File: src/rtl/seg7_pkg.sv
// Shared 7-segment constants so the scan encoder and the readback decoder use one glyph table.
package seg7_pkg;

  localparam int unsigned DIGITS      = 4;
  localparam logic [3:0]  ANODE_BLANK = 4'hF;

  // Active-low g..a patterns, indexed by the hex value they display.
  localparam logic [6:0] GLYPH [16] = '{
    7'h40, 7'h79, 7'h24, 7'h30, 7'h19, 7'h12, 7'h02, 7'h78,
    7'h00, 7'h10, 7'h08, 7'h03, 7'h46, 7'h21, 7'h06, 7'h0E
  };

  function automatic logic single_low(input logic [3:0] an);
    logic [3:0] low;
    low = ~an;
    return (low != 4'h0) && ((low & (low - 4'h1)) == 4'h0);
  endfunction

endpackage

File: src/rtl/seg7_glyph_decode.sv
// Combinational reverse lookup of an active-low cathode pattern to its hex code.
module seg7_glyph_decode
  import seg7_pkg::*;
(
  input  logic [6:0] seg,
  output logic       match,
  output logic [3:0] code
);

  always_comb begin
    match = 1'b0;
    code  = '0;
    for (int unsigned i = 0; i < 16; i++) begin
      if (seg == GLYPH[i]) begin
        match = 1'b1;
        code  = 4'(i);
      end
    end
  end

endmodule

File: src/rtl/seg7_scan_readback.sv
// Rebuilds the four displayed digits from a sampled active-low anode/cathode scan.
module seg7_scan_readback
  import seg7_pkg::*;
#(
  parameter int unsigned SETTLE  = 3,
  parameter int unsigned TIMEOUT = 4096
) (
  input  logic        clk,
  input  logic        rest,
  input  logic [3:0]  an,
  input  logic [7:0]  cat,
  output logic [15:0] dig,
  output logic [3:0]  dig_ok,
  output logic [3:0]  dp,
  output logic        frame_valid,
  output logic        err,
  output logic        stale
);

  localparam int unsigned TW = $clog2(TIMEOUT) + 1;
  localparam logic [TW-1:0] T_LAST      = TW'(TIMEOUT - 1);
  localparam logic [3:0]    SETTLE_MAX  = 4'(SETTLE);
  localparam logic [3:0]    SETTLE_LAST = 4'(SETTLE - 1);
  localparam logic [11:0]   SYNC_BLANK  = {ANODE_BLANK, 8'hFF};

  localparam logic [0:0] ST_WAIT = 1'b0;
  localparam logic [0:0] ST_HOLD = 1'b1;

  logic [11:0]   sync1, s, p;
  logic [0:0]    state;
  logic [3:0]    cnt;
  logic [3:0]    seen;
  logic [TW-1:0] tcnt;

  logic [3:0] s_an;
  logic [7:0] s_cat;
  logic [3:0] low;
  logic [1:0] idx;
  logic       change, fire, one_low, multi_low;
  logic       g_match;
  logic [3:0] g_code;
  logic [3:0] seen_next;

  assign s_an  = s[11:8];
  assign s_cat = s[7:0];
  assign low   = ~s_an;

  seg7_glyph_decode u_decode (
    .seg   (s_cat[6:0]),
    .match (g_match),
    .code  (g_code)
  );

  always_comb begin
    change    = (s != p);
    fire      = (state == ST_WAIT) && !change && (cnt == SETTLE_LAST);
    one_low   = single_low(s_an);
    multi_low = (low != 4'h0) && !one_low;
    seen_next = seen | low;
    idx       = '0;
    for (int unsigned i = 0; i < DIGITS; i++) begin
      if (low[i]) idx = 2'(i);
    end
  end

  assign stale = (tcnt == T_LAST);

  always_ff @(posedge clk) begin
    if (rest) begin
      sync1       <= SYNC_BLANK;
      s           <= SYNC_BLANK;
      p           <= SYNC_BLANK;
      state       <= ST_WAIT;
      cnt         <= '0;
      seen        <= '0;
      tcnt        <= '0;
      dig         <= '0;
      dig_ok      <= '0;
      dp          <= '0;
      frame_valid <= 1'b0;
      err         <= 1'b0;
    end else begin
      sync1       <= {an, cat};
      s           <= sync1;
      p           <= s;
      frame_valid <= 1'b0;
      err         <= 1'b0;

      case (state)
        ST_WAIT: begin
          if (change) cnt <= '0;
          else if (cnt != SETTLE_MAX) cnt <= cnt + 4'h1;
          if (fire) state <= ST_HOLD;
        end
        default: begin
          if (change) begin
            cnt   <= '0;
            state <= ST_WAIT;
          end
        end
      endcase

      if (fire && multi_low) err <= 1'b1;

      // A completed frame clears seen on the capture edge, so frame_valid lines up with the last digit.
      if (fire && one_low) begin
        dig[{idx, 2'b00} +: 4] <= g_code;
        dig_ok[idx]            <= g_match;
        dp[idx]                <= ~s_cat[7];
        tcnt                   <= '0;
        if (seen_next == 4'hF) begin
          seen        <= '0;
          frame_valid <= 1'b1;
        end else begin
          seen <= seen_next;
        end
      end else if (tcnt != T_LAST) begin
        tcnt <= tcnt + 1'b1;
      end
    end
  end

endmodule

File: config.mk
export PLATFORM = asap7
export DESIGN_NAME = seg7_scan_readback
export DESIGN_NICKNAME = d
export VERILOG_FILES = /design/src/rtl/seg7_pkg.sv /design/src/rtl/seg7_glyph_decode.sv /design/src/rtl/seg7_scan_readback.sv
export SDC_FILE = /design/constraint.sdc
export NUM_CORES = 1
export LEC_CHECK = 0
export ABC_CLOCK_PERIOD_IN_PS = 485
export CELL_PAD_IN_SITES_DETAIL_PLACEMENT = 1
export CELL_PAD_IN_SITES_GLOBAL_PLACEMENT = 2
export CORE_ASPECT_RATIO = 1.25
export CORE_MARGIN = 1
export CORE_UTILIZATION = 38
export CORNER = WC
export DETAILED_ROUTE_END_ITERATION = 10
export DONT_BUFFER_PORTS = 1
export GPL_TIMING_DRIVEN = 0
export PLACE_DENSITY_LB_ADDON = 0.1
export SLEW_MARGIN = 10
export SYNTH_ARGS = -nofsm -noshare
export SYNTH_HDL_FRONTEND = slang
export SYNTH_SLANG_ARGS = --single-unit
File: constraint.sdc
# times in ps, capacitances in fF
create_clock -name clk -period 485 [get_ports clk]
set_clock_uncertainty 20 [all_clocks]
set_input_delay 121.25 -clock clk [delete_from_list [all_inputs] [get_ports clk]]
set_output_delay 121.25 -clock clk [all_outputs]
set_load 2 [all_outputs]
# Word level (Yosys, flattened, before mapping)
# Cells that the tools add are included.
# Widths: inputs -> output; s select.
word_totals:
  register_bits: 84
  in_bits: 14
  out_inout_bits: 27
  wordCells: 113
op_classes:
  n_addsub: 4
  magnitude_cmp: 2
  n_eq_ne: 22
  shift: 2
  mux: 49
  bitwise: 6
  reduce_logical: 16
op_table:
  columns: ["cell", "count"]
  rows:
  - ["$mux 4", 13]
  - ["$eq 7x7->1 const B", 4]
  - ["$mux 1", 24]
  - ["$eq 7x5->1 const B", 3]
  - ["$eq 7x6->1 const B", 3]
  - ["$bwmux 16", 1]
  - ["$shift 4x6->16 const A", 1]
  - ["$shiftx 4x6->16", 1]
  - ["$eq 7x2->1 const B", 2]
  - ["$eq 7x4->1 const B", 2]
  - ["$add 13x1->13 const B", 1]
  - ["$eq 13x12->1 const B", 1]
  - ["$ne 13x12->1 const B", 1]
  - ["$mux 3", 4]
  - ["$ne 12x12->1", 1]
  - ["$bwmux 4", 2]
  - ["$mux 2", 4]
  - ["$eq 7x3->1 const B", 1]
  - ["$logic_and 1x1->1", 7]
  - ["$logic_not 7->1", 1]
  - ["$neg 4->6", 1]
  - ["$add 4x1->4 const B", 1]
  - ["$and 4x4->4", 1]
  - ["$eq 4x2->1 const B", 1]
  - ["other kinds (16)", 20]

# Logic depth before layout (Yosys ltp)
# Gate-level depths: netlist of run 1.
depth:
  depth_word: 18
  mapped_depth: 9
  ltp_nobuf: 5

# Cells and area by module
# From an unflattened synthesis of run 1, not the netlist that was laid out.
unflattened:
  cells_unflattened: 430
  area_unflattened_um2: 57.518
by_module_without_submodules:
  columns: ["module", "n_inst", "cells_per_inst", "area_per_inst_um2", "seq_area_each_um2"]
  rows:
  - ["seg7_scan_readback", 1, 374, 52.342, 24.494]
  - ["seg7_glyph_decode", 1, 56, 5.176, 0.000]

# Least setup slack after synthesis of run 1
# Ideal clock, no wire load.
synth_timing:
  kind: "register -> register"
  startpoint: "reg s[4]"
  endpoint: "reg tcnt[12]"
  setup_time_ps: 7.9
  arrival_ps: 448.7
  t_required_ps: 457.1
  slack_ps: 8.4
  stages_incl_launch_ff: 9
  n_path_buf: 3
  period_less_slack_ps: 476.6
  path_cell_list: "DFFHQNx1 -> BUFx12f -> XOR2x1 -> OR4x1 -> OR4x1 -> OA21x2 -> BUFx6f -> OA211x2 -> BUFx6f"
synth_between:
  elab_chain_cells: 6
synth_rtl:
  columns: ["element", "line_no", "rtl"]
  rows:
  - ["start, declared", "seg7_scan_readback.sv:29", "logic [11:0] sync1, s, p;"]
  - ["start signal, assigned", "seg7_scan_readback.sv:84", "s <= sync1;"]
  - ["$ne 12x12->1", "seg7_scan_readback.sv:55", "change = (s != p);"]
  - ["$logic_not 1->1", "seg7_scan_readback.sv:56", "fire = (state == ST_WAIT) && !change && (cnt == SETTLE_LAST);"]
  - ["$logic_and 1x1->1 (2 in series)", "seg7_scan_readback.sv:56", null]
  - ["$logic_and 1x1->1", "seg7_scan_readback.sv:106", "if (fire && one_low) begin"]
  - ["$reduce_or 2->1 (no line)", null, null]
  - ["end signal, assigned", "seg7_scan_readback.sv:118", "tcnt <= tcnt + 1'b1;"]
  - ["end, declared", "seg7_scan_readback.sv:33", "logic [TW-1:0] tcnt;"]
# Every way passes these cells.
# A chain may end at the register's enable or synchronous reset.

# Worst setup path in the final report of run 1
layout_timing:
  startpoint: "reg tcnt[7]"
  endpoint: "out stale"
layout_between:
  elab_chain_cells: 1
layout_rtl:
  columns: ["element", "line_no", "rtl"]
  rows:
  - ["$eq 13x12->1", "seg7_scan_readback.sv:66", "assign stale = (tcnt == T_LAST);"]
  - ["end, declared", "seg7_scan_readback.sv:17", "output logic stale"]
# Every way passes these cells.

==> summary.md, run 1 <==
| Metric | Value |
|---|---|
| Status | complete, but fails checks |
| Failing checks | setup timing |
| Final Max Tran Viols | 0 |
| Static leakage | 951 nW |
| CP arrival | 393 ps |
| Max H-tree Level | 3 |
| Die W | 13.2 um |
| Synth cell types | 36 |
| Min-Delay Endpoint | sync1[10] |
| Drt initial violations | 71 |
| Switch Pwr | 0.0779 mW |
| Global-route wire length before repair | 1.81 mm |
| Later-pin clock latency in the skew report | 97 ps |
| DRT Pass-1 Iters | 4 |
| Endpoints failing setup | 1 |
| Fin crit share | 110% |
| Vias per cell | 6.30 |
| I/O pin cnt | 41 |
| Average wire per cell in the routed design | 1.93 um |
| Hold Crit Class | input pin to register |
| Synth Cell Area | 59.3 um2 |
| Worst Max-Slew Pin Slew | 105 ps |
| # nets final | 504 |
| Die Y-Extent | 16.0 um |
| Post-route cell area | 69.5 um2 |
| Sequential fraction of the synthesis area | 41.3% |
| Starting density of the core | 38.7% |
| Placed cell areas | 62.2 um2 |
| Buf+Inv Stages, Crit Path | 1 |
| Finished Core Util | 45.4% |
| Wirelength, routed | 1.15 mm |
| Total Die Area | 210 um2 |
| Clk buf depth | 2 |
| Peak VDD IR | 3.30 mV |
| Post-Syn Nets | 452 |
| Area share of and/or/nand/nor cells after synthesis | 21.8% |
| Vias | 3760 |
| Critical Path RT | 344 ps |
| Switching Fraction | 24.7% |
| CP top delay family | simple AND/OR/NAND/NOR gates |
| Hold Crit Start | an[2] |
| Commonest non-fill, non-tap cells in the layout | 83 x DFFHQNx1, 63 x BUFx2, 52 x INVx1 |
| Hold path depth | 1 |
| Clock-pin slew on the worst setup and hold paths | 42 ps |
| Sequential power share | 52.5% |
| HPWL after DPL | 830 um |
| Gate power share | 11.1% |
| Pwr per Cell Area | 4530 mW/mm2 |
| R2R cell count | 8 |
| R2r setup slk | 11 ps |
| Rows | 51 |
| Pint | 0.236 mW |
| Slew margin rel. | 67.1% |
| FILL cells | 984 |
| Fin crit period | 534 ps |
| Yosys warning count | 1 |
| Reg-to-reg critical path startpoint | s[4] |
| Crit end category | output pin |
| Adder-cell area share of the yosys netlist | 0.221% |
| F_max | 1.87 GHz |
| Setup WS post-layout | -48.8 ps |
| Max Cap Violations | 0 |
| Total CTS buffers | 9 |
| Crit path kind | register to output pin |
| Post-synthesis compound-gate area fraction | 16.6% |
| Overflow after GRT | 0 |
| Synth Register Bits | 84 |
| Critical-path top delay cell | OR5x1 |
| CP dominant cell by count | OR5x1 |
| Port Buffer Count | 0 |
| Mapped Cells | 438 |
| Clock power share | 36.4% |
| All-layer global routing usage | 6.77% |
| RePlAce Congestion | 0.535 |
| Final Hold Viols | 0 |
| XOR/XNOR Fraction of Synth Area | 8.76% |
| Detail Route Antenna Nets | 0 |
| Worst Setup Start Kind | register |
| # diodes | 0 |
| CTS sink count | 84 |
| Min Hold Slack | 9.26 ps |
| Commonest non-fill, non-tap cell in the layout | DFFHQNx1 |
| Pwr Total | 0.315 mW |
| R2R Path End | cnt[2] |
| Worst-path fanout max | 8 |
| Vias in the first global route | 3733 |
| Delay of the slowest critical-path stage | 93 ps |
| Mean Syn Cell Area | 0.135 um2 |
| Dpl ws | -36.4 ps |
| Root Buffer | BUFx4 |
| CTS tree | built |
| RSZ-0062 raised after global routing | true |
| Worst path cell trace | OR5x1 -> OR5x1 -> INVx4 |
| Largest family of logic cells by synthesized area | simple AND/OR/NAND/NOR gates |
| Drt drc | 0 |
| Layout area overhead | 17.2% |
| Largest net degree at the start of global routing | 16 |
| Share of layout cells above drive strength 1 | 44.0% |
| Core area | 153 um2 |
state kept, by name (all words and copies together) (netlist names):
| name | count |
|---|---|
| cnt | 4 |
| dig | 16 |
| dig_ok | 4 |
| dp | 4 |
| err | 1 |
| frame_valid | 1 |
| p | 12 |
| s | 12 |
| seen | 4 |
| state | 1 |
| sync1 | 12 |
| tcnt | 13 |
timing repair:
| action | 4_1_cts | 5_1_grt |
|---|---|---|
| hold buffers | 0 | 3 |
| endpoints found under the hold margin | 0 | 3 |
| pin swaps | 11 | 19 |
| gates resized for setup | 25 | 6 |
| setup buffers | 40 | 6 |
| setup endpoints to repair | 19 | 22 |
| gates cloned | 1 | 0 |
power by group through the flow:
stage | registers [mW] | logic [mW] | clock network (mW)
floorplan | 0.172 | 0.0246 | 0
global placement | 0.172 | 0.0277 | 0
detailed placement | 0.172 | 0.0278 | 0
CTS | 0.165 | 0.0344 | 0.118
global route | 0.165 | 0.0367 | 0.122
finish | 0.165 | 0.0350 | 0.115
cell families after synthesis:
logic type | count (synthesis)
buf+inv | 100
fa+ha+maj | 1
simple gates | 137
xor+xnor | 32
compound gates | 84
flops | 84
worst max path at each step:
stage	startpoint	end	slack (ps)	depth (start not counted)
3_5_place_dp	cnt[1]	dig_ok[2]	-36	6
6_report	tcnt[7]	stale	-49	3
3_3_place_gp	cnt[1]	dig[10]	-34	6
4_1_cts	tcnt[6]	stale	-62	4
2_1_floorplan	s[4]	tcnt[12]	8	8
5_1_grt	tcnt[7]	stale	-67	3
cell usage after synthesis:
| cell | number | area share [%] |
|---|---|---|
| AOI211x1 | 7 | 2.1 |
| OR4x2 | 2 | 0.39 |
| OA31x2 | 1 | 0.37 |
| AO31x2 | 1 | 0.39 |
| OR5x1 | 4 | 0.79 |
| AOI21x1 | 10 | 2.0 |
| OR2x2 | 17 | 2.5 |
| BUFx3 | 3 | 0.44 |
| DFFHQNx1 | 84 | 41 |
| AO221x1 | 1 | 0.25 |
| BUFx4f | 2 | 0.39 |
| AND4x1 | 17 | 2.9 |
| OR3x1 | 12 | 1.8 |
| NOR3x1 | 1 | 0.27 |
| BUFx6f | 8 | 2.0 |
| OA211x2 | 26 | 5.1 |
| XOR2x1 | 4 | 1.2 |
| NAND2x1 | 35 | 5.2 |
| AND5x1 | 11 | 2.2 |
| XOR2x2 | 10 | 2.7 |
| AO211x2 | 1 | 0.39 |
| MAJx2 | 1 | 0.22 |
| AOI221x1 | 1 | 0.34 |
| OAI21x1 | 1 | 0.20 |
| INVx2 | 1 | 0.098 |
| INVx1 | 52 | 3.8 |
| BUFx12f | 1 | 0.44 |
| OA21x2 | 12 | 2.1 |
| XNOR2x2 | 18 | 4.9 |
| BUFx2 | 33 | 4.1 |
| AO22x1 | 1 | 0.22 |
| AO21x1 | 22 | 3.2 |
| OR4x1 | 9 | 1.5 |
| AND2x2 | 16 | 2.4 |
| AND3x1 | 9 | 1.3 |
| NOR2x1 | 4 | 0.59 |
routing by layer:
layer / wire, um / part of all wire, % / global-route usage [%] / vias to the layer above
M1: - / - / - / 1564
M2: 446 / 39 / 13.1 / 2064
M3: 631 / 55 / 15.5 / 97
M4: 47 / 4.1 / 2.01 / 35
M5: 27 / 2.3 / 1.92 / 0
M6: 0 / 0 / 0 / 0
M7: 0 / 0 / 0 / -
final cells by class:
class	instances	area (um2)	share of cell area (%)
inverter	53	2.36	3.40
tap	102	2.97	4.28
multi-input combinational	254	29.0	41.7
buffer	38	3.91	5.62
clock buffer	12	1.63	2.35
clock inverter	4	0.831	1.20
timing repair buffer	50	4.29	6.17
sequential	84	24.5	35.3
metrics by stage:
stage	instances	TNS, ps
6_report	597	-48.8
3_3_place_gp	540	-400
2_1_floorplan	438	0
4_1_cts	597	-67.3
5_1_grt	597	-67.2
3_5_place_dp	540	-441
No activity file was read; power rests on OpenSTA's default activity.
==> run 2, diff against run 1 <==
--- a/config.mk
+++ b/config.mk
@@ -16,6 +16,7 @@
 export DONT_BUFFER_PORTS = 1
 export GPL_TIMING_DRIVEN = 0
 export PLACE_DENSITY_LB_ADDON = 0.1
+export SETUP_SLACK_MARGIN = 40.0
 export SLEW_MARGIN = 10
 export SYNTH_ARGS = -nofsm -noshare
 export SYNTH_HDL_FRONTEND = slang
==> summary.md, run 2 (synthesis results as in run 1) <==
| Metric | Value |
|---|---|
| Status | complete, but fails checks (unchanged) |
| Failing checks | setup timing (unchanged) |
| HPWL after DPL | 837 um (was 830 um) |
| # nets final | 524 (was 504) |
| Crit path kind | register to output pin (unchanged) |
| Hold path depth | 1 (unchanged) |
| Root Buffer | BUFx4 (unchanged) |
| FILL cells | 960 (was 984) |
| Max reg flops | 16 (unchanged) |
| Peak VDD IR | 2.29 mV (was 3.30 mV) |
| Gate power share | 12.9% (was 11.1%) |
| Later-pin clock latency in the skew report | 98 ps (was 97 ps) |
| CTS sink count | 84 (unchanged) |
| Wirelength, routed | 1.16 mm (was 1.15 mm) |
| Core area | 153 um2 (unchanged) |
| Setup WS post-layout | -60.2 ps (was -48.8 ps) |
| RSZ-0062 raised after global routing | true (unchanged) |
| Fin crit share | 112% (was 110%) |
| All-layer global routing usage | 6.88% (was 6.77%) |
| Fin cells | 617 (was 597) |
| Detail Route Antenna Nets | 0 (unchanged) |
| Delay of the slowest critical-path stage | 103 ps (was 93 ps) |
| Sequential power share | 53.4% (was 52.5%) |
| Critical-path top delay cell | DFFHQNx1 (was OR5x1) |
| Switching Fraction | 25.6% (was 24.7%) |
| Worst Setup Start Kind | register (unchanged) |
| Final Hold Viols | 0 (unchanged) |
| Pwr Total | 0.310 mW (was 0.315 mW) |
| Commonest non-fill, non-tap cells in the layout | 83 x DFFHQNx1, 49 x INVx1, 46 x BUFx2 (was 83 x DFFHQNx1, 63 x BUFx2, 52 x INVx1) |
| F_max | 1.83 GHz (was 1.87 GHz) |
| Pwr per Cell Area | 4270 mW/mm2 (was 4530 mW/mm2) |
| DRT Pass-1 Iters | 3 (was 4) |
| Port Buffer Count | 0 (unchanged) |
| Static leakage | 1060 nW (was 951 nW) |
| Overflow after GRT | 0 (unchanged) |
| Starting density of the core | 38.7% (unchanged) |
| Max H-tree Level | 3 (unchanged) |
| Drt initial violations | 62 (was 71) |
| Worst-path fanout max | 8 (unchanged) |
| R2R cell count | 9 (was 8) |
| Worst Max-Slew Pin Slew | 89.5 ps (was 105 ps) |
| Fin crit period | 545 ps (was 534 ps) |
| Crit end category | output pin (unchanged) |
| Rows | 51 (unchanged) |
| Worst path cell trace | OR4x1 -> OR5x1 -> BUFx3 -> INVx4 (was OR5x1 -> OR5x1 -> INVx4) |
| CTS tree | built (unchanged) |
| Pint | 0.230 mW (was 0.236 mW) |
| Buf+Inv Stages, Crit Path | 2 (was 1) |
| FF+latch area | 24.5 um2 (unchanged) |
| Clock-pin slew on the worst setup and hold paths | 40 ps (was 42 ps) |
| I/O pin cnt | 41 (unchanged) |
| Endpoints failing setup | 2 (was 1) |
| Largest net degree at the start of global routing | 16 (unchanged) |
| Vias | 3778 (was 3760) |
| Vias in the first global route | 3682 (was 3733) |
| CP top delay family | simple AND/OR/NAND/NOR gates (unchanged) |
| Vias per cell | 6.12 (was 6.30) |
| Die Y-Extent | 16.0 um (unchanged) |
| # diodes | 0 (unchanged) |
| Global-route wire length before repair | 1.83 mm (was 1.81 mm) |
| Largest regs | dig (16), tcnt (13) (unchanged) |
| Clk buf depth | 2 (unchanged) |
| Critical Path RT | 344 ps (about the same) |
| Total CTS buffers | 9 (unchanged) |
| Max Cap Violations | 0 (unchanged) |
| Clock power share | 33.8% (was 36.4%) |
| Area of the multi-input gates | 29.7 um2 (was 29.0 um2) |
| RePlAce Congestion | 0.549 (was 0.535) |
| CP arrival | 404 ps (was 393 ps) |
| Average wire per cell in the routed design | 1.88 um (was 1.93 um) |
| Drt drc | 0 (unchanged) |
| Largest register by flop count | dig (unchanged) |
| Switch Pwr | 0.0794 mW (was 0.0779 mW) |
| Share of layout cells above drive strength 1 | 47.6% (was 44.0%) |
| Layout area overhead | 22.7% (was 17.2%) |
| Total Die Area | 210 um2 (unchanged) |
| Levels on crit path | 4 (was 3) |
| Final TNS setup | -84.2 ps (was -48.8 ps) |
| Commonest non-fill, non-tap cell in the layout | DFFHQNx1 (unchanged) |
| Hold Crit Class | input pin to register (unchanged) |
| Die W | 13.2 um (unchanged) |
| Number of instances in the placed design | 540 (unchanged) |
| Slew margin rel. | 72.0% (was 67.1%) |
| Finished Core Util | 47.5% (was 45.4%) |
| Final Max Tran Viols | 0 (unchanged) |
## run 2: cell types whose count changed in the layout (fill, tap and decap cells not counted), moves of 3 or more
| cell | change |
|---|---|
| AND2x2 | -3 |
| AND2x4 | +3 |
| AND5x1 | -3 |
| AND5x2 | +3 |
| BUFx12f | +4 |
| BUFx2 | -17 |
| BUFx3 | +27 |
| BUFx6f | +4 |
| INVx1 | -3 |
| INVx2 | +3 |
| INVx5 | +3 |
## run 2: per-layer routing
metal	vias to the layer above	part of all wire (%)	routed length, um	track usage (%)
M7	-	0	0	0
M6	0	0	0	0
M5	0	2.5	29	2.09
M4	35	4.1	47	2.20
M3	98	54	621	15.1
M2	2041	40	460	13.9
M1	1604	-	-	-
## run 2: timing repair
item / CTS / global route
hold endpoints to repair: 0 / 7
cloned: 2 / 0
gates resized for setup: 45 / 9
endpoints found under the setup margin: 46 / 43
setup buffers: 38 / 14
pin swaps: 20 / 11
hold buffers: 0 / 7
## run 2: final timing paths
| path | startpoint | slack (ps) | end |
|---|---|---|---|
| worst min register to register | sync1[3] | 42 | s[3] |
| worst max-delay path | tcnt[0] | -60 | stale |
| worst max register to register | tcnt[0] | -24 | tcnt[8] |
| worst min-delay path | cat[3] | 10 | sync1[3] |
## run 2: power groups by stage
stage | combinational, mW | clock, mW | sequential (mW)
finish | 0.0399 | 0.105 | 0.166
global route | 0.0417 | 0.112 | 0.166
CTS | 0.0383 | 0.108 | 0.166
detailed placement | 0.0293 | 0 | 0.172
global placement | 0.0291 | 0 | 0.172
floorplan | 0.0259 | 0 | 0.172
## run 2: cell type report
cell class / instances / share of cell area (%)
multi-input combinational: 254 / 40.8
sequential: 84 / 33.7
timing repair buffer: 61 / 7.92
buffer: 47 / 7.40
tap: 102 / 4.09
inverter: 53 / 3.31
clock buffer: 11 / 1.82
clock inverter: 5 / 0.962
## run 2: stage by stage
stage | cell area [um2] | hold WS, ps | setup slack (ps)
global placement | 64.0 | 47.7 | -22.3
detailed placement | 64.0 | 48.3 | -22.5
global route | 72.7 | 0.204 | -79.1
floorplan | 61.0 | 47.4 | 13.5
CTS | 70.8 | 3.15 | -75.7
finish | 72.7 | 10.2 | -60.2
==> run 3, diff against run 2 <==
--- a/config.mk
+++ b/config.mk
@@ -16,6 +16,7 @@
 export DONT_BUFFER_PORTS = 1
 export GPL_TIMING_DRIVEN = 0
 export PLACE_DENSITY_LB_ADDON = 0.1
+export RECOVER_POWER = 25
 export SETUP_SLACK_MARGIN = 40.0
 export SLEW_MARGIN = 10
 export SYNTH_ARGS = -nofsm -noshare
==> summary.md, run 3 (synthesis results as in run 1) <==
| Metric | Value |
|---|---|
| Status | complete, but fails checks (unchanged) |
| Failing checks | setup timing (unchanged) |
| Max Cap Violations | 0 (unchanged) |
| Critical Path RT | 344 ps (about the same) |
| Largest regs | dig (16), tcnt (13) (unchanged) |
| Vias per cell | 6.14 (was 6.12) |
| Max reg flops | 16 (unchanged) |
| Clock power share | 33.7% (was 33.8%) |
| Layout area overhead | 22.7% (about the same) |
| Fin crit share | 112% (about the same) |
| Drt initial violations | 77 (was 62) |
| Endpoints failing setup | 2 (unchanged) |
| Average wire per cell in the routed design | 1.88 um (unchanged) |
| Placed cell areas | 64.0 um2 (unchanged) |
| Detail Route Antenna Nets | 0 (unchanged) |
| Later-pin clock latency in the skew report | 98 ps (about the same) |
| Final Hold Viols | 0 (unchanged) |
| Vias | 3790 (was 3778) |
| Slew margin rel. | 72.1% (was 72.0%) |
| DRT Pass-1 Iters | 3 (unchanged) |
| Final Max Tran Viols | 0 (unchanged) |
| Routed wl M3 | 623 um (was 621 um) |
| Max H-tree Level | 3 (unchanged) |
| Starting density of the core | 38.7% (unchanged) |
| Gate power share | 12.9% (about the same) |
| Clock-pin slew on the worst setup and hold paths | 40 ps (about the same) |
| Crit path kind | register to output pin (unchanged) |
| Peak VDD IR | 2.28 mV (was 2.29 mV) |
| Fin crit period | 545 ps (about the same) |
| Die W | 13.2 um (unchanged) |
| Largest register by flop count | dig (unchanged) |
| Post-route cell area | 72.7 um2 (about the same) |
| Clk buf depth | 2 (unchanged) |
| # nets final | 524 (unchanged) |
| Critical-path top delay cell | DFFHQNx1 (unchanged) |
| F_max | 1.83 GHz (unchanged) |
| Pwr per Cell Area | 4270 mW/mm2 (about the same) |
| RSZ-0062 raised after global routing | true (unchanged) |
| WL M2 | 458 um (was 460 um) |
| I/O pin cnt | 41 (unchanged) |
| Commonest non-fill, non-tap cells in the layout | 83 x DFFHQNx1, 49 x INVx1, 47 x BUFx2 (was 83 x DFFHQNx1, 49 x INVx1, 46 x BUFx2) |
| Setup WS post-layout | -60.2 ps (about the same) |
| Die Y-Extent | 16.0 um (unchanged) |
| HPWL after DPL | 837 um (unchanged) |
| Total Die Area | 210 um2 (unchanged) |
| RePlAce Congestion | 0.549 (unchanged) |
| Vias in the first global route | 3682 (unchanged) |
| Finished Core Util | 47.5% (about the same) |
| Rows | 51 (unchanged) |
| Commonest non-fill, non-tap cell in the layout | DFFHQNx1 (unchanged) |
| Hold Crit Class | input pin to register (unchanged) |
| Global-route wire length before repair | 1.83 mm (unchanged) |
| Drt drc | 0 (unchanged) |
| Total CTS buffers | 9 (unchanged) |
| CTS tree | built (unchanged) |
| Switching Fraction | 25.6% (about the same) |
| Worst Max-Slew Pin Slew | 89.4 ps (was 89.5 ps) |
| Pint | 0.230 mW (about the same) |
| Switch Pwr | 0.0794 mW (about the same) |
| CP arrival | 404 ps (about the same) |
| Root Buffer | BUFx4 (unchanged) |
| Wire length on M4 | 47 um (unchanged) |
| Crit end category | output pin (unchanged) |
| Final TNS setup | -84.3 ps (was -84.2 ps) |
| Sequential power share | 53.4% (about the same) |
| Share of layout cells above drive strength 1 | 47.6% (unchanged) |
| Worst path cell trace | OR4x1 -> OR5x1 -> BUFx3 -> INVx4 (unchanged) |
| All-layer global routing usage | 6.88% (unchanged) |
| Wirelength, routed | 1.16 mm (unchanged) |
| Worst Setup Start Kind | register (unchanged) |
| Overflow after GRT | 0 (unchanged) |
| Port Buffer Count | 0 (unchanged) |
| Static leakage | 1060 nW (about the same) |
| # diodes | 0 (unchanged) |
| Core area | 153 um2 (unchanged) |
| CTS sink count | 84 (unchanged) |
| Delay of the slowest critical-path stage | 103 ps (about the same) |
| Largest net degree at the start of global routing | 16 (unchanged) |
| Worst-path fanout max | 8 (unchanged) |
-- run 3: repair_timing --
| item | in CTS | in global routing |
|---|---|---|
| endpoints found under the hold margin | 0 | 7 |
| pin swaps | 20 | 11 |
| setup buffers | 38 | 14 |
| endpoints found under the setup margin | 46 | 43 |
| hold buffers | 0 | 7 |
| cloned | 2 | 0 |
| resized for setup | 45 | 9 |
-- run 3: power by group through the flow --
stage	combinational, mW	sequential, mW	clock (mW)
after floorplan	0.0259	0.172	0
after global placement	0.0291	0.172	0
after detailed placement	0.0293	0.172	0
after CTS	0.0383	0.166	0.108
after global routing	0.0417	0.166	0.112
final	0.0400	0.166	0.105
-- run 3: cell type report --
type	count	area, um2
plain buffers	47	5.37
repair buffers	61	5.76
fillers	958	80.5
multi-input cells	254	29.7
clock inverters	5	0.700
flip-flops and latches	84	24.5
clock buffers	11	1.33
well taps	102	2.97
inverters	53	2.41
-- run 3: stage by stage --
stage	worst slack, ps	power, mW	hold WS [ps]	std cells
2_1_floorplan	13.5	0.198	47.4	438
3_5_place_dp	-22.5	0.202	48.3	540
4_1_cts	-75.7	0.312	3.15	596
5_1_grt	-79.1	0.320	0.204	617
6_report	-60.2	0.310	10.2	617
3_3_place_gp	-22.3	0.202	47.7	540
-- run 3: worst max-delay path: cells and delay by family (launching register included) --
| kind | cells | cell delay, ps |
|---|---|---|
| simple gates | 2 | 149 |
| flops | 1 | 103 |
| buf+inv | 2 | 55 |
-- run 3: path summary, 6_finish.rpt --
| kind | to | startpoint | slack, ps | cells after the start |
|---|---|---|---|---|
| setup reg to reg | tcnt[8] | tcnt[0] | -24 | 9 |
| hold reg to reg | s[3] | sync1[3] | 42 | 1 |
| hold / removal | sync1[3] | cat[3] | 10 | 1 |
| setup / recovery | stale | tcnt[0] | -60 | 4 |
-- run 3: layer usage --
| layer | vias to the layer above | share of wire (%) | track usage (%) |
|---|---|---|---|
| M7 | - | 0 | 0 |
| M2 | 2057 | 40 | 13.9 |
| M3 | 94 | 54 | 15.1 |
| M4 | 35 | 4.1 | 2.20 |
| M6 | 0 | 0 | 0 |
| M1 | 1604 | - | - |
| M5 | 0 | 2.5 | 2.09 |
